### config.mk
export PLATFORM = ihp-sg13g2
export DESIGN_NAME = fifo_arbiter
export DESIGN_NICKNAME = d
export VERILOG_FILES = /design/src/rtl/fifo_arbiter_pkg.sv /design/src/rtl/fifo_arbiter_rr_picker.sv /design/src/rtl/fifo_arbiter.sv
export SDC_FILE = /design/constraint.sdc
export NUM_CORES = 1
export LEC_CHECK = 0
export BUFFER_PORTS_ARGS = -buffer_cell sg13g2_buf_2
export CAP_MARGIN = 15
export CORE_UTILIZATION = 45
export CTS_CLUSTER_DIAMETER = 80
export DETAILED_ROUTE_END_ITERATION = 7
export HOLD_SLACK_MARGIN = 0.06
export PLACE_DENSITY = 0.85
export SLEW_MARGIN = 20
export SYNTH_ARGS = -nofsm -noshare
export SYNTH_HDL_FRONTEND = slang
export SYNTH_SLANG_ARGS = --single-unit
### constraint.sdc
create_clock -name clk_in -period 1 [get_ports clk_in]
set_input_delay 0.1 -clock clk_in [delete_from_list [all_inputs] [get_ports clk_in]]
set_output_delay 0.1 -clock clk_in [all_outputs]
set_load 0.03 [all_outputs]
### src/rtl/fifo_arbiter_pkg.sv
// fifo_arb_defs: shared state encoding and width helper for fifo_arbiter
package fifo_arb_defs;
  typedef enum logic {ST_IDLE = 1'b0, ST_BURST = 1'b1} state_t;
  function automatic int clog2(input int n);
    int r;
    r = 0;
    while ((1 << r) < n) r++;
    return r;
  endfunction
endpackage

### src/rtl/fifo_arbiter_rr_picker.sv
// rr_picker: first eligible index at or after i_ptr, wrapping modulo NUM_REQ
module rr_picker
  import fifo_arb_defs::*;
#(
  parameter int NUM_REQ = 4,
  parameter int PTR_W   = clog2(NUM_REQ)
) (
  input  logic [NUM_REQ-1:0] i_elig,
  input  logic [PTR_W-1:0]   i_ptr,
  output logic [PTR_W-1:0]   o_pick,
  output logic               o_found
);
  logic [NUM_REQ-1:0] w_rot;
  logic [PTR_W-1:0]   w_off;
  for (genvar j = 0; j < NUM_REQ; j++) begin : g_rot
    logic [PTR_W-1:0] w_idx;
    assign w_idx    = PTR_W'((int'(i_ptr) + j) % NUM_REQ);
    assign w_rot[j] = i_elig[w_idx];
  end
  always_comb begin
    w_off = '0;
    for (int j = NUM_REQ - 1; j >= 0; j--)
      if (w_rot[j]) w_off = PTR_W'(j);
    o_pick  = PTR_W'((int'(i_ptr) + int'(w_off)) % NUM_REQ);
    o_found = |i_elig;
  end
endmodule

### src/rtl/fifo_arbiter.sv
// fifo_arbiter: round-robin burst arbiter merging NUM_REQ valid/ready streams
// into one FIFO producer port, holding each grant for at most MAX_BURST beats.
module fifo_arbiter
  import fifo_arb_defs::*;
#(
  parameter int NUM_REQ    = 4,
  parameter int DATA_WIDTH = 8,
  parameter int MAX_BURST  = 16,
  parameter int CNT_WIDTH  = 8
) (
  input  logic                          clk_in,
  input  logic                          reset_in,
  input  logic [NUM_REQ*DATA_WIDTH-1:0] reqData_in,
  input  logic [NUM_REQ-1:0]            reqValid_in,
  output logic [NUM_REQ-1:0]            reqReady_out,
  input  logic [NUM_REQ-1:0]            enable_in,
  output logic [DATA_WIDTH-1:0]         outData_out,
  output logic                          outValid_out,
  input  logic                          outReady_in,
  output logic [NUM_REQ-1:0]            grant_out,
  output logic [CNT_WIDTH-1:0]          burstCount_out,
  output logic                          busy_out
);
  localparam int PTR_W = clog2(NUM_REQ);
  state_t               r_state, w_state_nx;
  logic [NUM_REQ-1:0]   r_grant, w_grant_nx, w_elig;
  logic [PTR_W-1:0]     r_gidx, w_gidx_nx, r_ptr, w_ptr_nx, w_pick;
  logic [CNT_WIDTH-1:0] r_cnt, w_cnt_nx;
  logic                 w_found, w_busy, w_valid, w_xfer, w_release;
  assign w_elig = reqValid_in & enable_in;
  rr_picker #(.NUM_REQ(NUM_REQ), .PTR_W(PTR_W)) u_pick (
    .i_elig (w_elig),
    .i_ptr  (r_ptr),
    .o_pick (w_pick),
    .o_found(w_found)
  );
  always_ff @(posedge clk_in or negedge reset_in)
    if (!reset_in) begin
      r_state <= ST_IDLE;
      r_grant <= '0;
      r_gidx  <= '0;
      r_ptr   <= '0;
      r_cnt   <= '0;
    end else begin
      r_state <= w_state_nx;
      r_grant <= w_grant_nx;
      r_gidx  <= w_gidx_nx;
      r_ptr   <= w_ptr_nx;
      r_cnt   <= w_cnt_nx;
    end
  assign w_busy    = r_state == ST_BURST;
  assign w_valid   = w_busy & reqValid_in[r_gidx] & enable_in[r_gidx];
  assign w_xfer    = w_valid & outReady_in;
  // a dry or disabled source gives up the grant; a stalled one keeps it
  assign w_release = w_busy & (!reqValid_in[r_gidx] | !enable_in[r_gidx] |
                               (w_xfer & (r_cnt == CNT_WIDTH'(MAX_BURST - 1))));
  always_comb begin
    w_state_nx = w_release ? ST_IDLE : (w_busy | w_found) ? ST_BURST : ST_IDLE;
    w_grant_nx = w_release ? '0 : w_busy ? r_grant : w_found ? NUM_REQ'(1) << w_pick : '0;
    w_gidx_nx  = w_busy ? r_gidx : w_pick;
    w_ptr_nx   = w_release ? (r_gidx == PTR_W'(NUM_REQ - 1) ? '0 : r_gidx + 1'b1) : r_ptr;
    w_cnt_nx   = (w_busy & !w_release) ? r_cnt + CNT_WIDTH'(w_xfer) : '0;
  end
  always_comb begin
    outData_out    = w_busy ? reqData_in[r_gidx*DATA_WIDTH +: DATA_WIDTH] : '0;
    outValid_out   = w_valid;
    reqReady_out   = (w_busy & outReady_in & enable_in[r_gidx]) ? NUM_REQ'(1) << r_gidx : '0;
    grant_out      = r_grant;
    burstCount_out = r_cnt;
    busy_out       = w_busy;
  end
endmodule

==> reports/summary.txt, run 1 <==
status = complete, but fails checks
failing checks = setup timing
DR pass1 iterations = 4
WL Metal2 = 3.71 mm
most frequent cell after synthesis = dfrbpq_1
# port buffers = 68
commonest cells in the synthesized netlist = dfrbpq_1 (17), and2_1 (15), nor2_1 (12), o21ai_1 (12), nand2_1 (11)
Die X-Extent = 109 um
clock buffer depth = 2
YS warnings = 1
flop2flop setup slack = -0.08 ns
Placer Congestion = 0.605
Peak VDD IR = 9380 uV
antenna violations before repair = 0
largest net degree at the start of global routing = 9
ANT nets after route = 0
R2R Path Start = r_gidx[0]
setup violators final = 21
Final Skew = 0.00440 ns
nets@finish = 311
Primary FF master, synth = dfrbpq_1
detailed placer's ending HPWL = 5.30 mm
sequential area share after synthesis = 33.7%
GRT overflow = 0
leakage power = 123 nW
Synth area leaders = dfrbpq_1 (34%), mux4_1 (15%), and2_1 (5.5%)
Routed Metal3 length = 2.97 mm
IO Count = 69
CTS Sinks = 17
Syn Area/Cell = 16.5 um2
Worst setup EP type = output port
Initial Util = 46.9%
r2r worst-path depth = 6
first-pass GRT wire length = 10.5 mm
Worst EP required = 0.90 ns
synthesized cell area = 2470 um2
routed vias/inst = 5.87
die footprint = 11,900 um2
CTS tree = built
Max FO, Critical Path = 4
R2R Path End = grant_out[0]
register bit total from synthesis = 17
Reg clk slew, reported paths = 0.04 ns
max-fanout violation count = 0
final hold violation count = 0
Tap Cells = 0
Placed Area = 3330 um2
PD cells = 1010 nW/um2
Multi-input gate area = 1540 um2
number of distinct library cells after synthesis = 32
Placed Instances = 250
drt wl/cell = 26.6 um
Antenna diodes = 0
# H-tree levels = 2
non-filler instance count after layout = 269
relative slew slack = 89.4%
post-route cell area = 3810 um2
vias in the first global route = 1,558
Slew Viols, Final = 0
hold-fix buffer count after cts = 0
crit path time final = 1.11 ns
critical path type = reg2out
gr usage total = 7.81%
Post-Syn Instances = 150
clock root buffer = buf_4
drt first-iter violations = 129
Residual DRC = 0
post-synth net total = 193
Routed WL = 7.15 mm
Crit path arrival time = 1.01 ns
Num CTS Buffers = 5
RSZ-0062 raised after global routing = yes
area grow syn2layout = 53.8%
Hold WC Path Type = in2async
share of cells above drive strength 1 = 43.5%
Final Cycle Share = 111%
Worst-Skew Late Latency = 0.19 ns
Reg area = 842 um2
Layout fillers = 255
Die H = 109 um
Critical Path Source Type = flip-flop
MaxCap Viol Count = 0
FMAX = 0.904 GHz
Metal4 WL = 457 um
Yosys top cell by area = dfrbpq_1
# rows = 19
Floorplan Core Area = 5270 um2
via count = 1,578
setup ws final = -0.107 ns
worst-margin pin slew = 0.266 ns
area share of the largest cell type after synthesis = 33.7%
==> worst max-delay path by stage <==
stage	from	end	slack, ns	depth (start not counted)
2_1_floorplan	r_gidx[0]	grant_out[0]	-0.02	6
3_3_place_gp	enable_in[2]	grant_out[0]	0.01	6
3_5_place_dp	enable_in[1]	burstCount_out[7]	-0.03	7
4_1_cts	r_gidx[0]	outValid_out	-0.09	7
5_1_grt	r_gidx[0]	outValid_out	-0.16	7
6_report	r_gidx[0]	outValid_out	-0.11	7
==> report_power, final <==
part           switching (mW)  internal (mW)  total [mW]
Combinational           0.994           1.28        2.27
Sequential              0.104           1.12        1.23
Clock                   0.169          0.193       0.361
Total                    1.27           2.59        3.86
==> registers in the layout (all words and copies together) (netlist names) <==
| register | cells |
|---|---|
| burstCount_out | 8 |
| busy_out | 1 |
| grant_out | 4 |
| r_gidx | 2 |
| r_ptr | 2 |
==> metrics by stage <==
step	setup WS, ns	total power [mW]	TNS [ns]	hold WS (ns)	util (%)
3_3_place_gp	0.0136	2.93	0	0.273	63.2
2_1_floorplan	-0.0237	2.48	-0.0879	0.197	-
6_report	-0.107	3.86	-1.35	0.0841	72.2
3_5_place_dp	-0.0309	2.96	-0.0400	0.274	63.2
5_1_grt	-0.163	4.03	-2.51	0.0752	72.2
4_1_cts	-0.0882	3.61	-0.863	0.0820	69.2
==> layer usage <==
metal	up-vias	share of wire (%)	GRT usage (%)
Metal5	-	0.17	0
Metal4	2	6.4	0.362
Metal3	72	42	11.9
Metal2	694	52	20.1
Metal1	810	-	-
==> cell usage in the layout (no fill, tap or decap), types with 10 or more instances in the layout <==
| cell type | netlist | layout |
|---|---|---|
| buf_2 | 1 | 64 |
| buf_1 | 3 | 33 |
| and2_1 | 15 | 14 |
| buf_4 | 0 | 13 |
| o21ai_1 | 12 | 12 |
| dfrbpq_1 | 17 | 12 |
| mux4_1 | 10 | 10 |
| inv_1 | 9 | 10 |
| buf_8 | 1 | 10 |
==> worst max-delay path, stage by stage (launching register included) <==
cell and delay (ns):
dfrbpq_2 0.23, inv_8 0.04, buf_8 0.07, mux4_1 0.22
nand2_2 0.07, inv_2 0.04, buf_2 0.08, buf_8 0.07
==> layout make-up <==
| class | instances | area share (%) |
|---|---|---|
| Sequential cell | 17 | 22.1 |
| Clock inverter | 3 | 0.429 |
| Clock buffer | 5 | 1.91 |
| Multi-Input combinational cell | 117 | 40.5 |
| Timing Repair Buffer | 117 | 33.2 |
| Inverter | 10 | 1.86 |
==> logic make-up after synthesis <==
logic type,after synthesis,synth area share [%]
and+or+nand+nor,66,26.2
muxes,10,15.4
DFF,17,33.7
AOI/OAI and AO/OA,34,13.9
buffers and inverters,16,6.75
xor gates and xnor gates,7,4.11
==> timing repair <==
item                       CTS  global route
setup buffers                8             4
pin swaps                   10            11
setup endpoints to repair   17            27
resized for setup           27            22
Note: power is estimated with default switching activity, not from simulation.
==> inputs of run 2 (changes only) <==
Settings changed: BUFFER_PORTS_ARGS -buffer_cell sg13g2_buf_2 to unset, CORE_UTILIZATION 45 to 57, DONT_BUFFER_PORTS set to 1, PLACE_DENSITY 0.85 to 0.84.
==> reports/summary.txt, run 2 (same netlist as run 1, synthesis figures left out) <==
routed vias/inst = 6.88 (+17%)
clock root buffer = buf_2
# H-tree levels = 2 (unchanged)
nets@finish = 235 (-24%)
largest net degree at the start of global routing = 18 (+9)
Setup Slack @ Placement = -0.0378 ns (-0.00690 ns)
final hold slack = 0.107 ns (+0.0225 ns)
combinational share of power = 52.3% (-6.5 points)
failing checks = setup timing
area grow syn2layout = 20.6%
Crit path arrival time = 1.15 ns (+0.14 ns)
Placed Instances = 173 (-31%)
detailed placer's ending HPWL = 4.79 mm (-9.7%)
clock buffer depth = 2 (unchanged)
max-fanout violation count = 0 (unchanged)
DR pass1 iterations = 4 (unchanged)
Hold WC Path Type = in2reg
Pwr Total = 3.24 mW (-16%)
Die X-Extent = 101 um (-7.6%)
final core utilization = 71.2% (-1.0 points)
critical path type = reg2reg
Residual DRC = 0 (unchanged)
Placer Congestion = 0.640 (+5.7%)
drt first-iter violations = 88 (-32%)
RSZ-0062 raised after global routing = yes
via count = 1,327 (-16%)
status = complete, but fails checks
# rows = 17 (-2)
IO Count = 69 (unchanged)
gr usage total = 8.20% (+0.39 points)
Max FO, Critical Path = 7 (+3)
Routed WL = 6.14 mm (-14%)
Fin Setup TNS = -1.05 ns (+0.294 ns)
Worst setup EP type = flip-flop
Worst EP required = 1.06 ns (+0.16 ns)
CTS Sinks = 17 (unchanged)
Die H = 101 um (-7.6%)
Tap Cells = 0 (unchanged)
Final Skew = 0.0112 ns (+0.00682 ns)
leakage power = 94.4 nW (-23%)
max reg flops = 8 (unchanged)
drt wl/cell = 31.8 um (+20%)
most common cell after layout, fill and taps aside = buf_1
share of cells above drive strength 1 = 28.5% (-15 points)
vias in the first global route = 1,252 (-20%)
PD cells = 1090 nW/um2 (+7.2%)
ANT nets after route = 0 (unchanged)
Slew Viols, Final = 0 (unchanged)
Final Cycle Share = 109% (-1.4 points)
Antenna diodes = 0 (unchanged)
MaxCap Viol Count = 0 (unchanged)
Reg clk slew, reported paths = 0.06 ns (+0.02 ns)
worst-margin pin slew = 0.276 ns (+0.00972 ns)
GRT overflow = 0 (unchanged)
Initial Util = 59.0% (+12 points)
Floorplan Core Area = 4190 um2 (-20%)
internal power = 2.11 mW (-18%)
FMAX = 0.916 GHz (+1.3%)
die footprint = 10,200 um2 (-15%)
Clock power frac = 8.3% (-1.1 points)
Peak VDD IR = 8380 uV (-11%)
final hold violation count = 0 (unchanged)
setup violators final = 20 (-4.8%)
Placed Area = 2640 um2 (-21%)
switching power = 1.13 mW (-11%)
antenna violations before repair = 0 (unchanged)
setup ws final = -0.0922 ns (+0.0145 ns)
Reg power frac = 39.4% (+7.6 points)
# port buffers = 0 (-100%)
Num CTS Buffers = 5 (unchanged)
CTS tree = built
crit path time final = 1.09 ns (-0.0145 ns)
non-filler instance count after layout = 193 (-28%)
most frequent cells in the layout = buf_1 (26), o21ai_1 (12), dfrbpq_1 (12)
post-route cell area = 2980 um2 (-22%)
Worst-Skew Late Latency = 0.19 ns (about the same)
Critical Path Source Type = flip-flop
first-pass GRT wire length = 9.17 mm (-13%)
relative slew slack = 89.0% (-0.39 points)
sw frac = 34.8% (+2.0 points)
[run 2: final cells by class]
cell class | count | area, um2
Sequential cell | 17 | 842
Clock inverter | 3 | 16.3
Inverter | 10 | 72.6
Timing Repair Buffer | 41 | 452
Fill cell | 203 | 1210
Multi-Input combinational cell | 117 | 1560
Clock buffer | 5 | 45.4
[run 2: final timing paths]
check / from / endpoint / slack, ns / cells after the start
worst max-delay path: r_gidx[0] / r_ptr[1] / -0.09 / 6
worst min-delay path: outReady_in / burstCount_out[2] / 0.11 / 3
worst max register to register: r_gidx[0] / r_ptr[1] / -0.09 / 6
worst min register to register: burstCount_out[3] / burstCount_out[3] / 0.35 / 2
max in group asynchronous: reset_in / burstCount_out[3] / 0.25 / 2
min in group asynchronous: reset_in / grant_out[3] / 0.44 / 1
[run 2: per-layer routing]
| metal | vias to the layer above | wire length [um] | global-route usage, % |
|---|---|---|---|
| Metal1 | 649 | - | - |
| Metal2 | 631 | 3160 | 21.9 |
| Metal3 | 47 | 2730 | 12.3 |
| Metal4 | 0 | 246 | 0 |
| Metal5 | - | 0 | 0 |
[run 2: what timing repair did]
item                                   CTS  global route
setup endpoints to repair               23            28
pin swaps                               11            13
hold buffers                             1             0
endpoints found under the hold margin   17             0
setup buffers                            2             8
gates resized for setup                 30            12
gates cloned                             0             0
[run 2: critical path, stage by stage (launching register included)]
cell	delay, ns
dfrbpq_2	0.24
inv_8	0.04
mux4_1	0.31
buf_1	0.11
a21oi_2	0.13
nor2_1	0.06
a21oi_1	0.08
[run 2: power groups by stage]
stage	sequential (mW)	clock, mW	combinational [mW]
floorplan	1.25	0	1.23
global placement	1.27	0	1.36
detailed placement	1.27	0	1.41
CTS	1.27	0.273	1.61
global route	1.29	0.306	1.81
finish	1.28	0.270	1.70
==> inputs of run 3 (changes only) <==
==> constraint.sdc (replaced) <==
create_clock -name clk_in -period 1 [get_ports clk_in]
set_input_delay 0.15 -clock clk_in [delete_from_list [all_inputs] [get_ports clk_in]]
set_output_delay 0.15 -clock clk_in [all_outputs]
set_load 0.1 [all_outputs]
==> reports/summary.txt, run 3 (same netlist as run 1, synthesis figures left out) <==
status = complete, but fails checks
failing checks = setup timing
max reg flops = 8 (unchanged)
setup ws final = -0.223 ns (-0.131 ns)
Worst-Skew Late Latency = 0.21 ns (+0.02 ns)
Crit path arrival time = 1.07 ns (-0.08 ns)
clock root buffer = buf_2
most common cell after layout, fill and taps aside = buf_1
# port buffers = 0 (unchanged)
drt first-iter violations = 218 (+150%)
GRT overflow = 0 (unchanged)
crit path time final = 1.22 ns (+0.131 ns)
Metal4 WL = 1.23 mm (+400%)
vias in the first global route = 1,496 (+19%)
antenna violations before repair = 0 (unchanged)
gr usage total = 10.0% (+1.8 points)
Slew Viols, Final = 0 (unchanged)
first-pass GRT wire length = 11.1 mm (+21%)
max-fanout violation count = 0 (unchanged)
Hold Path End = burstCount_out[2]
final hold violation count = 0 (unchanged)
hold_sp = outReady_in
Reg clk slew, reported paths = 0.06 ns (about the same)
leakage power = 78.7 nW (-17%)
DR pass1 iterations = 4 (unchanged)
FMAX = 0.818 GHz (-11%)
Routed Metal3 length = 3.27 mm (+20%)
Final Cycle Share = 122% (+13 points)
WL Metal2 = 3.95 mm (+25%)
worst-margin pin slew = 0.453 ns (+0.177 ns)
clock buffer depth = 2 (unchanged)
Routed WL = 8.45 mm (+38%)
Placer Congestion = 0.617 (-3.6%)
Residual DRC = 0 (unchanged)
area grow syn2layout = 52.4%
via count = 1,666 (+26%)
Die X-Extent = 101 um (unchanged)
Floorplan Core Area = 4190 um2 (unchanged)
routed vias/inst = 7.47 (+8.7%)
Layout fillers = 93 (-54%)
final core utilization = 89.9% (+19 points)
R2R Path Start = busy_out
WHS Path Cells = 3 (unchanged)
die footprint = 10,200 um2 (unchanged)
Final Skew = 0.0232 ns (+0.0120 ns)
r2r worst-path depth = 7 (+1)
share of cells above drive strength 1 = 42.2% (+14 points)
Peak VDD IR = 25,800 uV (+210%)
Tap Cells = 0 (unchanged)
Worst setup EP type = output port
Num CTS Buffers = 5 (unchanged)
Initial Util = 59.0% (unchanged)
largest net degree at the start of global routing = 18 (unchanged)
most frequent cells in the layout = buf_1 (30), buf_2 (22), buf_16 (13)
critical path type = reg2out
PD cells = 1310 nW/um2 (+21%)
# rows = 17 (unchanged)
Die H = 101 um (unchanged)
Fin Setup TNS = -4.32 ns (-3.27 ns)
Setup Slack @ Placement = -0.0656 ns (-0.0278 ns)
MaxCap Viol Count = 0 (unchanged)
flop2flop setup slack = -0.18 ns (-0.09 ns)
CTS tree = built
IO Count = 69 (unchanged)
RSZ-0062 raised after global routing = yes
Hold WC Path Type = in2reg
detailed placer's ending HPWL = 5.42 mm (+13%)
drt wl/cell = 37.9 um (+19%)
R2R Path End = r_ptr[1]
CTS Sinks = 17 (unchanged)
nets@finish = 265 (+13%)
Worst EP required = 0.85 ns (-0.21 ns)
# H-tree levels = 2 (unchanged)
setup violators final = 28 (+40%)
Max FO, Critical Path = 8 (+1)
relative slew slack = 82.0% (-7.0 points)
Antenna diodes = 0 (unchanged)
ANT nets after route = 0 (unchanged)
Critical Path Source Type = flip-flop
-- run 3: cell types whose count changed in the layout (fill, tap and decap cells not counted), moves of 7 or more --
cell      change
buf_2        +11
buf_16       +12
dfrbpq_2      +7
dfrbpq_1      -7
-- run 3: worst max path at each step --
stage | from | to | slack, ns
global placement | r_gidx[0] | outData_out[6] | -0.01
global route | busy_out | outData_out[0] | -0.28
floorplan | busy_out | reqReady_out[0] | -0.37
detailed placement | r_gidx[0] | burstCount_out[4] | -0.07
finish | r_gidx[0] | outData_out[5] | -0.22
CTS | r_gidx[0] | outData_out[6] | -0.19
-- run 3: area by class of cell --
cell class / count / area (um2) / share of cell area (%)
multi-input cells: 117 / 1580 / 41.8
repair buffers: 71 / 1200 / 31.9
flip-flops and latches: 17 / 855 / 22.7
inverters: 10 / 74.4 / 1.97
clock buffers: 5 / 45.4 / 1.20
clock inverters: 3 / 16.3 / 0.433
-- run 3: repair_timing --
action                                  in CTS  in global routing
endpoints found under the setup margin      27                 38
pin swaps                                   17                 14
resized for setup                           28                 17
setup buffers                               10                 13
hold endpoints to repair                    17                  0
hold buffers                                 1                  0
-- run 3: layer usage --
| layer | part of all wire [%] | track usage (%) | vias to the layer above |
|---|---|---|---|
| Metal5 | 0 | 0 | - |
| Metal4 | 15 | 0.143 | 0 |
| Metal3 | 39 | 13.2 | 170 |
| Metal2 | 47 | 29.0 | 784 |
| Metal1 | - | - | 712 |
-- run 3: report_power, final --
group	internal, mW	switching [mW]
registers	1.12	0.116
clock network	0.109	0.181
logic	1.70	1.73
total	2.93	2.03
-- run 3: through the flow --
step	total power, mW	area (um2)	cells	hold WS [ns]
3_5_place_dp	4.05	3300	194	0.254
5_1_grt	5.08	3770	223	0.172
3_3_place_gp	3.97	3300	194	0.254
4_1_cts	4.63	3620	212	0.175
2_1_floorplan	3.09	2550	150	0.247
6_report	4.95	3770	223	0.182
-- run 3: worst max-delay path, stage by stage, from the launching register on --
cell,delay [ns]
dfrbpq_2,0.25
buf_8,0.10
buf_16,0.08
mux4_1,0.23
and2_2,0.12
buf_16,0.09
